$ cat src/rtl/intersection_phase_scheduler_pkg.sv
`default_nettype none
// +----------------------------------------------------------------------+
// | intersection_phase_scheduler_pkg                                     |
// | Lamp encodings, phase indices and controller state type.             |
// | Revision: 1.0                                                        |
// +----------------------------------------------------------------------+
package intersection_phase_scheduler_pkg;

    localparam logic [2:0] c_lamp_red    = 3'b100;
    localparam logic [2:0] c_lamp_yellow = 3'b010;
    localparam logic [2:0] c_lamp_green  = 3'b001;

    localparam logic [1:0] c_ph_ns    = 2'd0;
    localparam logic [1:0] c_ph_ew    = 2'd1;
    localparam logic [1:0] c_ph_sw_ne = 2'd2;
    localparam logic [1:0] c_ph_wn_es = 2'd3;

    typedef enum logic [1:0] {
        S_ALL_RED = 2'd0,
        S_GREEN   = 2'd1,
        S_YELLOW  = 2'd2,
        S_WALK    = 2'd3
    } state_t;

    // Packed lamp image, phase 0 in bits [2:0]; only GREEN/YELLOW light a non-red bus.
    function automatic logic [11:0] lamp_buses(state_t st, logic [1:0] ph);
        logic [11:0] lamps;
        lamps = {4{c_lamp_red}};
        if (st == S_GREEN)
            lamps[int'(ph)*3 +: 3] = c_lamp_green;
        else if (st == S_YELLOW)
            lamps[int'(ph)*3 +: 3] = c_lamp_yellow;
        return lamps;
    endfunction

endpackage
`default_nettype wire

$ cat src/rtl/intersection_phase_scheduler_if.sv
`default_nettype none
// +----------------------------------------------------------------------+
// | intersection_phase_scheduler_if                                      |
// | Sensor/emergency inputs and lamp-driver outputs of the scheduler.    |
// | Revision: 1.0                                                        |
// +----------------------------------------------------------------------+
interface intersection_phase_scheduler_if;

    logic       ns_traffic;
    logic       ew_traffic;
    logic       sw_ne_traffic;
    logic       wn_es_traffic;
    logic       ped_req;
    logic       emerg_valid;
    logic [1:0] emerg_dir;
    logic [2:0] ns_light;
    logic [2:0] ew_light;
    logic [2:0] sw_ne_light;
    logic [2:0] wn_es_light;
    logic       ped_walk;
    logic [1:0] cur_phase;

    modport master (
        output ns_traffic, ew_traffic, sw_ne_traffic, wn_es_traffic,
        output ped_req, emerg_valid, emerg_dir,
        input  ns_light, ew_light, sw_ne_light, wn_es_light,
        input  ped_walk, cur_phase
    );

    modport slave (
        input  ns_traffic, ew_traffic, sw_ne_traffic, wn_es_traffic,
        input  ped_req, emerg_valid, emerg_dir,
        output ns_light, ew_light, sw_ne_light, wn_es_light,
        output ped_walk, cur_phase
    );

endinterface
`default_nettype wire

$ cat src/rtl/intersection_phase_scheduler_rr_pick4.sv
`default_nettype none
// +----------------------------------------------------------------------+
// | rr_pick4                                                             |
// | Picks the first asserted request at or after ptr, wrapping mod 4.    |
// | Revision: 1.0                                                        |
// +----------------------------------------------------------------------+
module rr_pick4 (
    input  logic [3:0] req,
    input  logic [1:0] ptr,
    output logic       valid,
    output logic [1:0] idx
);

    logic [1:0] w_cand;

    // Scan from the farthest offset down so the nearest hit is written last.
    always_comb begin
        valid  = 1'b0;
        idx    = ptr;
        w_cand = ptr;
        for (int k = 3; k >= 0; k--) begin
            w_cand = ptr + 2'(k);
            if (req[w_cand]) begin
                valid = 1'b1;
                idx   = w_cand;
            end
        end
    end

endmodule
`default_nettype wire

$ cat src/rtl/intersection_phase_scheduler.sv
`default_nettype none
// +----------------------------------------------------------------------+
// | intersection_phase_scheduler                                         |
// | Round-robin 4-phase signal controller with ped walk and preemption.  |
// | Revision: 1.0                                                        |
// +----------------------------------------------------------------------+
module intersection_phase_scheduler
    import intersection_phase_scheduler_pkg::*;
#(
    parameter int GREEN_MIN = 4,
    parameter int GREEN_MAX = 10,
    parameter int YELLOW_T  = 2,
    parameter int ALLRED_T  = 1,
    parameter int WALK_T    = 3,
    parameter int TW        = 8
) (
    input  logic                            clk,
    input  logic                            rst,
    intersection_phase_scheduler_if.slave   bus
);

    localparam logic [TW-1:0] c_green_min = TW'(GREEN_MIN);
    localparam logic [TW-1:0] c_green_max = TW'(GREEN_MAX);
    localparam logic [TW-1:0] c_yellow_t  = TW'(YELLOW_T);
    localparam logic [TW-1:0] c_allred_t  = TW'(ALLRED_T);
    localparam logic [TW-1:0] c_walk_t    = TW'(WALK_T);
    localparam logic [TW-1:0] c_one       = TW'(1);
    localparam logic [11:0]   c_all_red   = {4{c_lamp_red}};

    state_t        r_state;
    logic [TW-1:0] r_timer;
    logic [TW-1:0] r_green_cnt;
    logic [1:0]    r_phase;
    logic [1:0]    r_rr_ptr;
    logic          r_ped_latch;
    logic          r_preempt;
    logic [11:0]   r_lamps;
    logic          r_ped_walk;

    logic [3:0]    w_req;
    logic          w_pick_valid;
    logic [1:0]    w_pick_idx;
    logic          w_timer_done;
    logic          w_own_req;
    logic          w_other_req;
    logic          w_min_met;
    logic          w_max_hit;
    logic          w_emerg_elsewhere;
    logic          w_normal_end;
    logic          w_green_end;

    assign w_req = {bus.wn_es_traffic, bus.sw_ne_traffic, bus.ew_traffic, bus.ns_traffic};

    rr_pick4 u_rr_pick4 (
        .req   (w_req),
        .ptr   (r_rr_ptr),
        .valid (w_pick_valid),
        .idx   (w_pick_idx)
    );

    assign w_timer_done      = (r_timer == c_one);
    assign w_own_req         = w_req[r_phase];
    assign w_other_req       = |(w_req & ~(4'b0001 << r_phase));
    assign w_min_met         = (r_green_cnt >= c_green_min);
    assign w_max_hit         = (r_green_cnt == c_green_max);
    assign w_emerg_elsewhere = bus.emerg_valid && (bus.emerg_dir != r_phase);

    // Normal termination is suppressed while an emergency targets this phase.
    assign w_normal_end = !r_preempt && !bus.emerg_valid &&
                          (w_max_hit || (w_min_met && (w_other_req || r_ped_latch || !w_own_req)));
    assign w_green_end  = w_emerg_elsewhere || (r_preempt && !bus.emerg_valid) || w_normal_end;

    always_ff @(posedge clk) begin
        if (rst) begin
            r_state     <= S_ALL_RED;
            r_timer     <= c_allred_t;
            r_green_cnt <= '0;
            r_phase     <= c_ph_ns;
            r_rr_ptr    <= c_ph_ns;
            r_ped_latch <= 1'b0;
            r_preempt   <= 1'b0;
            r_lamps     <= c_all_red;
            r_ped_walk  <= 1'b0;
        end else begin
            r_ped_latch <= r_ped_latch | bus.ped_req;
            unique case (r_state)
                S_ALL_RED: begin
                    if (!w_timer_done) begin
                        r_timer <= r_timer - 1'b1;
                    end else if (bus.emerg_valid) begin
                        r_state     <= S_GREEN;
                        r_phase     <= bus.emerg_dir;
                        r_preempt   <= 1'b1;
                        r_green_cnt <= c_one;
                        r_lamps     <= lamp_buses(S_GREEN, bus.emerg_dir);
                    end else if (r_ped_latch) begin
                        r_state     <= S_WALK;
                        r_timer     <= c_walk_t;
                        r_ped_latch <= bus.ped_req;
                        r_ped_walk  <= 1'b1;
                        r_lamps     <= c_all_red;
                    end else if (w_pick_valid) begin
                        r_state     <= S_GREEN;
                        r_phase     <= w_pick_idx;
                        r_preempt   <= 1'b0;
                        r_green_cnt <= c_one;
                        r_lamps     <= lamp_buses(S_GREEN, w_pick_idx);
                    end
                end
                S_GREEN: begin
                    if (w_green_end) begin
                        r_state <= S_YELLOW;
                        r_timer <= c_yellow_t;
                        r_lamps <= lamp_buses(S_YELLOW, r_phase);
                    end else begin
                        if (bus.emerg_valid)
                            r_preempt <= 1'b1;
                        // Saturate so an indefinite preempted green cannot wrap.
                        if (r_green_cnt != c_green_max)
                            r_green_cnt <= r_green_cnt + 1'b1;
                    end
                end
                S_YELLOW: begin
                    if (w_timer_done) begin
                        r_state   <= S_ALL_RED;
                        r_timer   <= c_allred_t;
                        r_rr_ptr  <= r_phase + 2'd1;
                        r_preempt <= 1'b0;
                        r_lamps   <= c_all_red;
                    end else begin
                        r_timer <= r_timer - 1'b1;
                    end
                end
                S_WALK: begin
                    if (w_timer_done) begin
                        r_state    <= S_ALL_RED;
                        r_timer    <= c_allred_t;
                        r_ped_walk <= 1'b0;
                    end else begin
                        r_timer <= r_timer - 1'b1;
                    end
                end
                default: begin
                    r_state <= S_ALL_RED;
                    r_timer <= c_allred_t;
                    r_lamps <= c_all_red;
                end
            endcase
        end
    end

    assign bus.ns_light    = r_lamps[2:0];
    assign bus.ew_light    = r_lamps[5:3];
    assign bus.sw_ne_light = r_lamps[8:6];
    assign bus.wn_es_light = r_lamps[11:9];
    assign bus.ped_walk    = r_ped_walk;
    assign bus.cur_phase   = r_phase;

endmodule
`default_nettype wire

$ cat src/flat_wrapper.sv
// flat-port wrapper written by rule: the top's interface ports become plain ports
module intersection_phase_scheduler_flat import intersection_phase_scheduler_pkg::*;
#(
    parameter int GREEN_MIN = 4,
    parameter int GREEN_MAX = 10,
    parameter int YELLOW_T  = 2,
    parameter int ALLRED_T  = 1,
    parameter int WALK_T    = 3,
    parameter int TW        = 8
)
  (clk, rst, bus_ns_traffic, bus_ew_traffic, bus_sw_ne_traffic, bus_wn_es_traffic, bus_ped_req, bus_emerg_valid, bus_emerg_dir, bus_ns_light, bus_ew_light, bus_sw_ne_light, bus_wn_es_light, bus_ped_walk, bus_cur_phase);
  intersection_phase_scheduler_if bus_i ();
  input  logic clk;
  input  logic rst;
  input wire logic [$bits(bus_i.ns_traffic)-1:0] bus_ns_traffic;
  input wire logic [$bits(bus_i.ew_traffic)-1:0] bus_ew_traffic;
  input wire logic [$bits(bus_i.sw_ne_traffic)-1:0] bus_sw_ne_traffic;
  input wire logic [$bits(bus_i.wn_es_traffic)-1:0] bus_wn_es_traffic;
  input wire logic [$bits(bus_i.ped_req)-1:0] bus_ped_req;
  input wire logic [$bits(bus_i.emerg_valid)-1:0] bus_emerg_valid;
  input wire logic [$bits(bus_i.emerg_dir)-1:0] bus_emerg_dir;
  output wire logic [$bits(bus_i.ns_light)-1:0] bus_ns_light;
  output wire logic [$bits(bus_i.ew_light)-1:0] bus_ew_light;
  output wire logic [$bits(bus_i.sw_ne_light)-1:0] bus_sw_ne_light;
  output wire logic [$bits(bus_i.wn_es_light)-1:0] bus_wn_es_light;
  output wire logic [$bits(bus_i.ped_walk)-1:0] bus_ped_walk;
  output wire logic [$bits(bus_i.cur_phase)-1:0] bus_cur_phase;
  assign bus_i.ns_traffic = bus_ns_traffic;
  assign bus_i.ew_traffic = bus_ew_traffic;
  assign bus_i.sw_ne_traffic = bus_sw_ne_traffic;
  assign bus_i.wn_es_traffic = bus_wn_es_traffic;
  assign bus_i.ped_req = bus_ped_req;
  assign bus_i.emerg_valid = bus_emerg_valid;
  assign bus_i.emerg_dir = bus_emerg_dir;
  assign bus_ns_light = bus_i.ns_light;
  assign bus_ew_light = bus_i.ew_light;
  assign bus_sw_ne_light = bus_i.sw_ne_light;
  assign bus_wn_es_light = bus_i.wn_es_light;
  assign bus_ped_walk = bus_i.ped_walk;
  assign bus_cur_phase = bus_i.cur_phase;
  intersection_phase_scheduler #(.GREEN_MIN(GREEN_MIN), .GREEN_MAX(GREEN_MAX), .YELLOW_T(YELLOW_T), .ALLRED_T(ALLRED_T), .WALK_T(WALK_T), .TW(TW)) u_core (.clk(clk), .rst(rst), .bus(bus_i));
endmodule
$ cat config.mk
export PLATFORM = asap7
export DESIGN_NAME = intersection_phase_scheduler_flat
export DESIGN_NICKNAME = d
export VERILOG_FILES = /design/src/rtl/intersection_phase_scheduler_pkg.sv /design/src/rtl/intersection_phase_scheduler_if.sv /design/src/rtl/intersection_phase_scheduler_rr_pick4.sv /design/src/rtl/intersection_phase_scheduler.sv /design/src/flat_wrapper.sv
export SDC_FILE = /design/constraint.sdc
export NUM_CORES = 1
export LEC_CHECK = 0
export ABC_AREA = 1
export BUFFER_PORTS_ARGS = -buffer_cell BUFx2_ASAP7_75t_R
export CORE_MARGIN = 1.5
export CORE_UTILIZATION = 32
export CORNER = WC
export DETAILED_ROUTE_END_ITERATION = 10
export GPL_ROUTABILITY_DRIVEN = 0
export PLACE_DENSITY_LB_ADDON = 0.1
export SKIP_LAST_GASP = 1
export SYNTH_ARGS = -nofsm -noshare
export SYNTH_HDL_FRONTEND = slang
export SYNTH_SLANG_ARGS = --single-unit
$ cat constraint.sdc
# times in ps, capacitances in fF
create_clock -name clk -period 880 [get_ports clk]
set_clock_uncertainty 5 [all_clocks]
set_input_delay 0 -clock clk [delete_from_list [all_inputs] [get_ports clk]]
set_output_delay 0 -clock clk [all_outputs]
set_load 10 [all_outputs]
==> results of run 1 <==
-- sequential cells by signal, summed over array words and instances (netlist names) --
register              count
u_core.r_state            2
u_core.r_green_cnt        8
u_core.r_preempt          1
u_core.r_lamps           12
u_core.bus.cur_phase      2
u_core.bus.ped_walk       1
u_core.r_rr_ptr           2
u_core.r_ped_latch        1
u_core.r_timer            8
-- final cells by class --
class	instances	area, um^2	area share, %
multi-input combinational	266	28.0	58.1
sequential	37	10.8	22.4
inverter	70	3.38	7.01
tap	84	2.45	5.08
timing repair buffer	31	2.26	4.68
clock buffer	8	1.36	2.81
-- per-stage QoR --
stage | std cells | util [%] | setup slack [ps] | instance area [um^2] | hold slack [ps]
CTS | 496 | 36.5 | 240 | 48.2 | 0.0917
global placement | 482 | 35.1 | 268 | 46.5 | 41.2
finish | 496 | 36.5 | 245 | 48.2 | -1.77
global route | 496 | 36.5 | 209 | 48.2 | 1.20
detailed placement | 482 | 35.1 | 247 | 46.5 | 41.6
floorplan | 390 | - | 437 | 43.8 | 12.3
-- power by group through the flow --
stage	clock network (mW)	registers, mW	logic (mW)
2_1_floorplan	0	0.0709	0.211
3_3_place_gp	0	0.0754	0.225
3_5_place_dp	0	0.0754	0.224
4_1_cts	0.0394	0.0736	0.225
6_report	0.0388	0.0735	0.223
5_1_grt	0.0407	0.0747	0.236
-- worst max-delay path: stages, from the launching register on --
cell	delay, ps
DFFHQNx1	99
INVx1	38
NOR2x1	83
INVx1	114
OAI21x1	89
NOR2x2	82
INVx3	52
NAND2x1	23
AOI21x1	19
-- cells in the final DEF, fill, tap and decap left out, drive strengths merged --
master,synthesis,final
INV,70,70
NAND2,45,45
AOI21,44,44
NOR2,43,43
BUF,17,39
DFFHQN,37,37
OAI21,33,33
OA21,21,21
AND2,17,17
AO21,13,13
NAND3,12,12
AND3,11,11
OR3,9,9
XOR2,6,6
AND4,3,3
OA211,2,2
AOI211,2,2
AO221,1,1
OAI22,1,1
AOI22,1,1
OR4,1,1
OR2,1,1
-- kinds of logic after synthesis --
family,after synthesis,share of synthesized area (%)
buf+inv,87,11.5
flops,37,24.6
xor+xnor,6,2.20
compound gates,118,30.3
simple gates,142,31.4
-- final timing paths --
path	from	endpoint	slack, ps	depth (start not counted)
setup reg to reg	u_core.r_state[1]	u_core.r_lamps[1]	245	8
setup / recovery	u_core.r_state[1]	u_core.r_lamps[1]	245	8
hold / removal	rst	u_core.r_lamps[2]	-2	3
hold reg to reg	u_core.r_lamps[11]	u_core.r_lamps[11]	94	3
-- per-layer routing --
metal | GRT usage [%] | wire length (um) | vias to the layer above
M1 | - | - | 1290
M2 | 11.8 | 384 | 1688
M3 | 9.52 | 397 | 90
M4 | 1.17 | 37 | 19
M5 | 1.11 | 20 | 0
M6 | 0 | 0 | 0
M7 | 0 | 0 | -
==> flow_summary.yaml, run 1 <==
run_status:
  status: "complete, but fails checks"
  failed_checks: "negative hold slack"
die:
  core-area_um2: 132
  die_y_um: 14.7
  start_util_pct: 33.1
  ioPinCount: 25
  fp.dieW_um: 14.7
  num_rows: 42
  die-area_um2: 216
power_and_ir_drop:
  switchingPower_mw: 0.173
  p_comb_share_pct: 66.5
  ir_drop_mv: 1.84
  p_int_mw: 0.161
  seqPwrFrac_pct: 21.9
  sw_frac_of_total_pct: 51.7
  p_total_mw: 0.335
  power_frac_clock_pct: 11.6
  power.density_mw_per_mm2: 6950
  p_leak_nw: 557
synth:
  synth_top_area_share_pct: 24.6
  ys.flop_type: "DFFHQNx1"
  synth.area.top_cells: "DFFHQNx1 (25%), AOI21x1 (12%), OAI21x1 (8.8%)"
  synth_area_um2: 43.8
  synth_cell_type_count: 30
  synth_most_common_cell: "INVx1"
  synthArstFlopShare_pct: 0
  synthTopCellsByCount: "INVx1 (57), AOI21x1 (44), NAND2x1 (41)"
  synth-seq-area-share_pct: 24.6
  synthCells: 390
  synth-seq-cells: 37
  yosysWarnings: 1
  syn_nets: 400
  yosys.area.top_type: "DFFHQNx1"
  avgSynthCellArea_um2: 0.112
timing:
  setup_tns_ps: 0
  period_minus_slack_ps: 635
  period_share_pct: 72.1
  drv_slew: 0
  hold_viol: 3
  rsz0062_at_grt: "no"
  max_freq_mhz: 1580
  finalSetupViolCount: 0
  max_slew_margin_pct: 29.3
  worst_slew_pin_slew_ps: 226
  hold_slack_ps: -1.77
clock_network:
  postCtsSetupBuffers: 0
  cts_num_sinks: 37
  cts_buffers: 5
  clk_latency_ps: 82
  post_cts_resized: 0
  cts_root_buf: "BUFx4"
  cts_tree: "built"
  clkTransAtPathRegs_ps: 37
  clock_path_buffers: 2
  postCtsHoldBufs: 6
  ctsHtreeMaxLevel: 2
finish:
  syn_to_final_growth_pct: 10.1
  drive_above_1_share_pct: 25.7
  n_antenna_cell: 0
  fin_nets: 421
  num-fill-cells: 690
global_routing:
  grtUsageTotal_pct: 4.86
  grt_max_degree: 23
  grt_pass1_vias: 2926
  grt-ovfl-total: 0
  grt_pass1_wl_mm: 1.35
drt:
  drt_pass1_iterations: 2
  wirelength_um: 839
  drt-initial-drc-count: 55
  via_per_inst: 6.22
  drc_errors: 0
  vias: 3087
  wl_per_cell_um: 1.69
  detail-route-antenna-nets: 0
setup_path:
  worstSetupStartpointType: "flop"
  critPathArrivalTime_ps: 686
  critical_path.max_fanout: 13
  worstPathRequired_ps: 931
  path_class: "reg -> reg"
  endpoint_kind: "flop"
placed_design:
  io_buffers: 24
  dpl.hpwl_um: 667
job:
  drv_cap: 0
min_path:
  hold_class: "in -> reg"
Note: power is estimated with default switching activity, not from simulation.
==> inputs of run 2 (changes only) <==
==> constraint.sdc (replaced) <==
# times in ps, capacitances in fF
create_clock -name clk -period 590 [get_ports clk]
set_clock_uncertainty 5 [all_clocks]
set_input_delay 0 -clock clk [delete_from_list [all_inputs] [get_ports clk]]
set_output_delay 0 -clock clk [all_outputs]
set_load 10 [all_outputs]
==> flow_summary.yaml, run 2 (synthesized netlist as in run 1, its figures left out) <==
die:
  num_rows: 42
  fp.dieW_um: 14.7
  start_util_pct: 33.1
  ioPinCount: 25
  die_y_um: 14.7
  core-area_um2: 132
  die-area_um2: 216
clock_network:
  ctsHtreeMaxLevel: 2
  cts_buffers: 5
  cts_root_buf: "BUFx4"
  post_cts_resized: 0
  cts_tree: "built"
  clock_path_buffers: 2
  clk_latency_ps: 83
  cts_num_sinks: 37
  clkTransAtPathRegs_ps: 35
drt:
  wirelength_um: 888
  drt-initial-drc-count: 34
  wl_per_cell_um: 1.77
  via_per_inst: 6.08
  drt_pass1_iterations: 2
  vias: 3051
  drc_errors: 0
  detail-route-antenna-nets: 0
timing:
  rsz0062_at_grt: "no"
  drv_slew: 0
  hold_viol: 0
  period_minus_slack_ps: 540
  worst_slew_pin_slew_ps: 193
  fin_ws_ps: 49.9
  max_slew_margin_pct: 39.6
  period_share_pct: 91.5
  setup_tns_ps: 0
  finalSetupViolCount: 0
  max_freq_mhz: 1850
global_routing:
  grt_max_degree: 18
  grt_pass1_vias: 2942
  grt-ovfl-total: 0
  grt_pass1_wl_mm: 1.43
  grtUsageTotal_pct: 5.23
setup_path:
  endpoint_kind: "flop"
  critical_path.max_fanout: 13
  ff2ff_path_depth: 11
  worstPathRequired_ps: 664
  rr_endpoint: "u_core.r_lamps[11]"
  worstSetupStartpointType: "flop"
  path_class: "reg -> reg"
  r2r_slack_ps: 50
  critPathArrivalTime_ps: 614
  reg2reg_from: "u_core.bus.cur_phase[0]"
power_and_ir_drop:
  p_leak_nw: 549
  power.density_mw_per_mm2: 10000
  ir_drop_mv: 2.77
finish:
  drive_above_1_share_pct: 26.8
  fin_nets: 427
  mostFrequentLayoutCells: "INVx1 (57), AOI21x1 (44), NAND2x1 (41), NOR2x1 (40)"
  n_antenna_cell: 0
  largest_register: "u_core.r_lamps"
  final_common_cell: "INVx1"
  num-fill-cells: 689
  reg_top3: "u_core.r_lamps x12, u_core.r_green_cnt x8, u_core.r_timer x8"
  syn_to_final_growth_pct: 9.78
  largest_reg_flops: 12
min_path:
  hold_start: "bus_emerg_dir[1]"
  min_to: "u_core.r_lamps[3]"
  hold_depth: 5
  hold_class: "in -> reg"
run_status:
  status: "finished, final reports clean"
placed_design:
  dpl.hpwl_um: 703
  io_buffers: 24
  dp_slack_ps: 52.6
job:
  drv_cap: 0
==> run 2: routing by layer <==
| metal | up-vias | GRT usage [%] | routed length, um |
|---|---|---|---|
| M3 | 72 | 9.76 | 416 |
| M7 | - | 0 | 0 |
| M2 | 1657 | 12.7 | 407 |
| M1 | 1302 | - | - |
| M5 | 0 | 1.60 | 27 |
| M6 | 0 | 0 | 0 |
| M4 | 20 | 1.50 | 37 |
==> run 2: layout make-up <==
cell class                 instances  area [um^2]  area share (%)
multi-input combinational        266         28.0            58.2
sequential                        37         10.8            22.4
inverter                          70         3.38            7.03
timing repair buffer              37         2.71            5.64
tap                               84         2.45            5.09
clock buffer                       7        0.700            1.45
clock inverter                     1       0.0729           0.152
==> run 2: metrics by stage <==
| stage | total power [mW] | instance area (um^2) | hold WS (ps) | utilization, % | instances |
|---|---|---|---|---|---|
| after floorplan | 0.421 | 43.8 | 12.3 | - | 390 |
| after global placement | 0.449 | 46.8 | 39.6 | 35.4 | 487 |
| after detailed placement | 0.449 | 46.8 | 39.6 | 35.4 | 487 |
| after CTS | 0.486 | 48.1 | 2.02 | 36.4 | 502 |
| after global routing | 0.505 | 48.1 | 5.10 | 36.4 | 502 |
| final | 0.481 | 48.1 | 5.80 | 36.4 | 502 |
==> run 2: timing repair <==
| item | 4_1_cts | 5_1_grt |
|---|---|---|
| setup buffers | 0 | 0 |
| hold buffers | 7 | 0 |
| hold endpoints to repair | 6 | 0 |
==> run 2: worst max-delay path: stages, from the launching register on <==
cell and delay (ps):
DFFHQNx1 148, NOR2x2 51, OAI21x1 24, INVx1 17, NAND2x1 21, OAI21x1 17, AOI21x1 31, OAI21x1 44
NOR2x2 73, INVx3 49, AOI21x1 30, OAI21x1 23
==> run 2: worst max-delay path by stage <==
stage / slack [ps] / from / endpoint / cells past startpoint
after detailed placement: 53 / u_core.bus.cur_phase[0] / u_core.r_lamps[11] / 11
after CTS: 49 / u_core.bus.cur_phase[0] / u_core.r_lamps[11] / 11
after floorplan: 147 / u_core.bus.cur_phase[0] / u_core.r_lamps[10] / 12
final: 50 / u_core.bus.cur_phase[0] / u_core.r_lamps[11] / 11
after global routing: 24 / u_core.bus.cur_phase[0] / u_core.r_lamps[11] / 11
after global placement: 62 / u_core.bus.cur_phase[0] / u_core.r_lamps[11] / 11
==> run 2: power breakdown <==
| group | total [mW] | switching, mW | internal (mW) |
|---|---|---|---|
| registers | 0.108 | 0.0169 | 0.0914 |
| clock network | 0.0365 | 0.0203 | 0.0162 |
| logic | 0.336 | 0.222 | 0.114 |
| total | 0.481 | 0.259 | 0.221 |
==> inputs of run 3 (changes only) <==
--- a/config.mk
+++ b/config.mk
@@ -7,7 +7,7 @@
 export LEC_CHECK = 0
 export ABC_AREA = 1
 export BUFFER_PORTS_ARGS = -buffer_cell BUFx2_ASAP7_75t_R
-export CORE_MARGIN = 1.5
+export CAP_MARGIN = 30
 export CORE_UTILIZATION = 32
 export CORNER = WC
 export DETAILED_ROUTE_END_ITERATION = 10
==> constraint.sdc (replaced) <==
# times in ps, capacitances in fF
create_clock -name clk -period 590 [get_ports clk]
set_clock_uncertainty 5 [all_clocks]
set_input_delay 59 -clock clk [delete_from_list [all_inputs] [get_ports clk]]
set_output_delay 59 -clock clk [all_outputs]
set_load 10 [all_outputs]
==> flow_summary.yaml, run 3 (synthesized netlist as in run 1, its figures left out) <==
run_status:
  status: "finished, final reports clean"
placed_design:
  placed_area_um2: 46.8
  dpl.hpwl_um: 681
  io_buffers: 24
power_and_ir_drop:
  p_leak_nw: 545
  power_frac_clock_pct: 8.1
  switchingPower_mw: 0.258
  power.density_mw_per_mm2: 10100
  p_comb_share_pct: 69.4
  ir_drop_mv: 2.24
  p_int_mw: 0.223
  seqPwrFrac_pct: 22.5
  sw_frac_of_total_pct: 53.7
finish:
  reg_top3: "u_core.r_lamps x12, u_core.r_green_cnt x8, u_core.r_timer x8"
  n_antenna_cell: 0
  syn_to_final_growth_pct: 8.95
  design_area_um2: 47.7
  fin_nets: 420
  mostFrequentLayoutCells: "INVx1 (57), AOI21x1 (44), NAND2x1 (41), NOR2x1 (40), DFFHQNx1 (37)"
  largest_register: "u_core.r_lamps"
  drive_above_1_share_pct: 25.5
  final_common_cell: "INVx1"
  largest_reg_flops: 12
setup_path:
  crit_path_end: "u_core.r_lamps[11]"
  ff2ff_path_depth: 11
  rr_endpoint: "u_core.r_lamps[11]"
  r2r_slack_ps: 51
  reg2reg_from: "u_core.bus.cur_phase[0]"
  critPathArrivalTime_ps: 614
  worstSetupStartpointType: "flop"
  worstPathRequired_ps: 664
  crit_start: "u_core.bus.cur_phase[0]"
  path_class: "reg -> reg"
  critical_path.max_fanout: 13
  endpoint_kind: "flop"
clock_network:
  cts_tree: "built"
  postCtsHoldBufs: 0
  clk_latency_ps: 83
  clock_path_buffers: 2
  cts_num_sinks: 37
  postCtsSetupBuffers: 0
  cts_buffers: 5
  cts_root_buf: "BUFx4"
  post_cts_resized: 0
  ctsHtreeMaxLevel: 2
  clkTransAtPathRegs_ps: 36
timing:
  drv_slew: 0
  finalSetupViolCount: 0
  hold_viol: 0
  max_freq_mhz: 1850
  rsz0062_at_grt: "no"
  max_slew_margin_pct: 31.7
  setup_tns_ps: 0
  period_share_pct: 91.4
  period_minus_slack_ps: 539
  worst_slew_pin_slew_ps: 219
min_path:
  hold_depth: 3
  hold_class: "in -> reg"
drt:
  detail-route-antenna-nets: 0
  dr_wl_m3_um: 401
  routedLengthm2_um: 383
  highest_layer: "M5"
  vias: 3011
  drc_errors: 0
  drt-initial-drc-count: 44
  wl_per_cell_um: 1.70
  drt_pass1_iterations: 3
  wirelength_um: 847
  dr_wl_m4_um: 39
  via_per_inst: 6.06
die:
  die-area_um2: 188
  num_rows: 43
  fp.dieW_um: 13.7
  core-area_um2: 135
  start_util_pct: 32.4
  die_y_um: 13.7
  ioPinCount: 25
job:
  drv_cap: 0
global_routing:
  grt_pass1_vias: 2885
  grtUsageTotal_pct: 5.80
  grt-ovfl-total: 0
  grt_pass1_wl_mm: 1.41
  grt_max_degree: 22
-- run 3: cell count changes in the layout (fill, tap and decap cells not counted) --
cell    before  now
INVx3        3    2
BUFx2       37   29
INVx6        0    1
BUFx4f       1    2
-- run 3: how the worst min path moves through the flow --
stage                              from                   to  slack [ps]
floorplan                   bus_ped_req   u_core.r_ped_latch          71
global placement     u_core.r_lamps[11]   u_core.r_lamps[11]          94
detailed placement  u_core.bus.ped_walk  u_core.bus.ped_walk          94
CTS                         bus_ped_req   u_core.r_ped_latch           3
global route                bus_ped_req   u_core.r_ped_latch          26
finish                      bus_ped_req   u_core.r_ped_latch          32
-- run 3: area by class of cell --
type | instances | area [um^2]
clock inverter | 1 | 0.117
fill | 692 | 87.7
tap | 86 | 2.51
inverter | 70 | 3.38
multi-input combinational | 266 | 28.0
clock buffer | 7 | 0.744
sequential | 37 | 10.8
timing repair buffer | 30 | 2.20
-- run 3: stage by stage --
stage / instances / utilization (%) / hold WS (ps) / worst slack, ps / power (mW)
floorplan: 390 / - / 71.3 / 147 / 0.421
global placement: 488 / 34.6 / 93.9 / 59.3 / 0.450
detailed placement: 488 / 34.6 / 93.9 / 50.7 / 0.449
CTS: 496 / 35.2 / 2.92 / 46.2 / 0.488
global route: 497 / 35.3 / 25.7 / 20.0 / 0.508
finish: 497 / 35.3 / 31.5 / 50.7 / 0.481
-- run 3: worst max-delay path: stages, from the launching register on --
cell and delay, ps:
DFFHQNx1 149, NOR2x2 50, OAI21x1 23, INVx1 16, NAND2x1 21, OAI21x1 17, AOI21x1 32, OAI21x1 44
NOR2x2 73, INVx3 49, AOI21x1 30, OAI21x1 23
-- run 3: routing by layer --
metal  up-vias  track usage [%]
M7           -                0
M3          92             11.0
M1        1288                -
M2        1611             13.9
M4          20             1.50
M6           0                0
M5           0             1.87
-- run 3: power by group through the flow --
stage / Combinational (mW) / Sequential, mW / Clock [mW]
after floorplan: 0.315 / 0.106 / 0
after global routing: 0.355 / 0.110 / 0.0425
after CTS: 0.339 / 0.108 / 0.0407
final: 0.334 / 0.108 / 0.0391
after global placement: 0.339 / 0.111 / 0
after detailed placement: 0.338 / 0.111 / 0
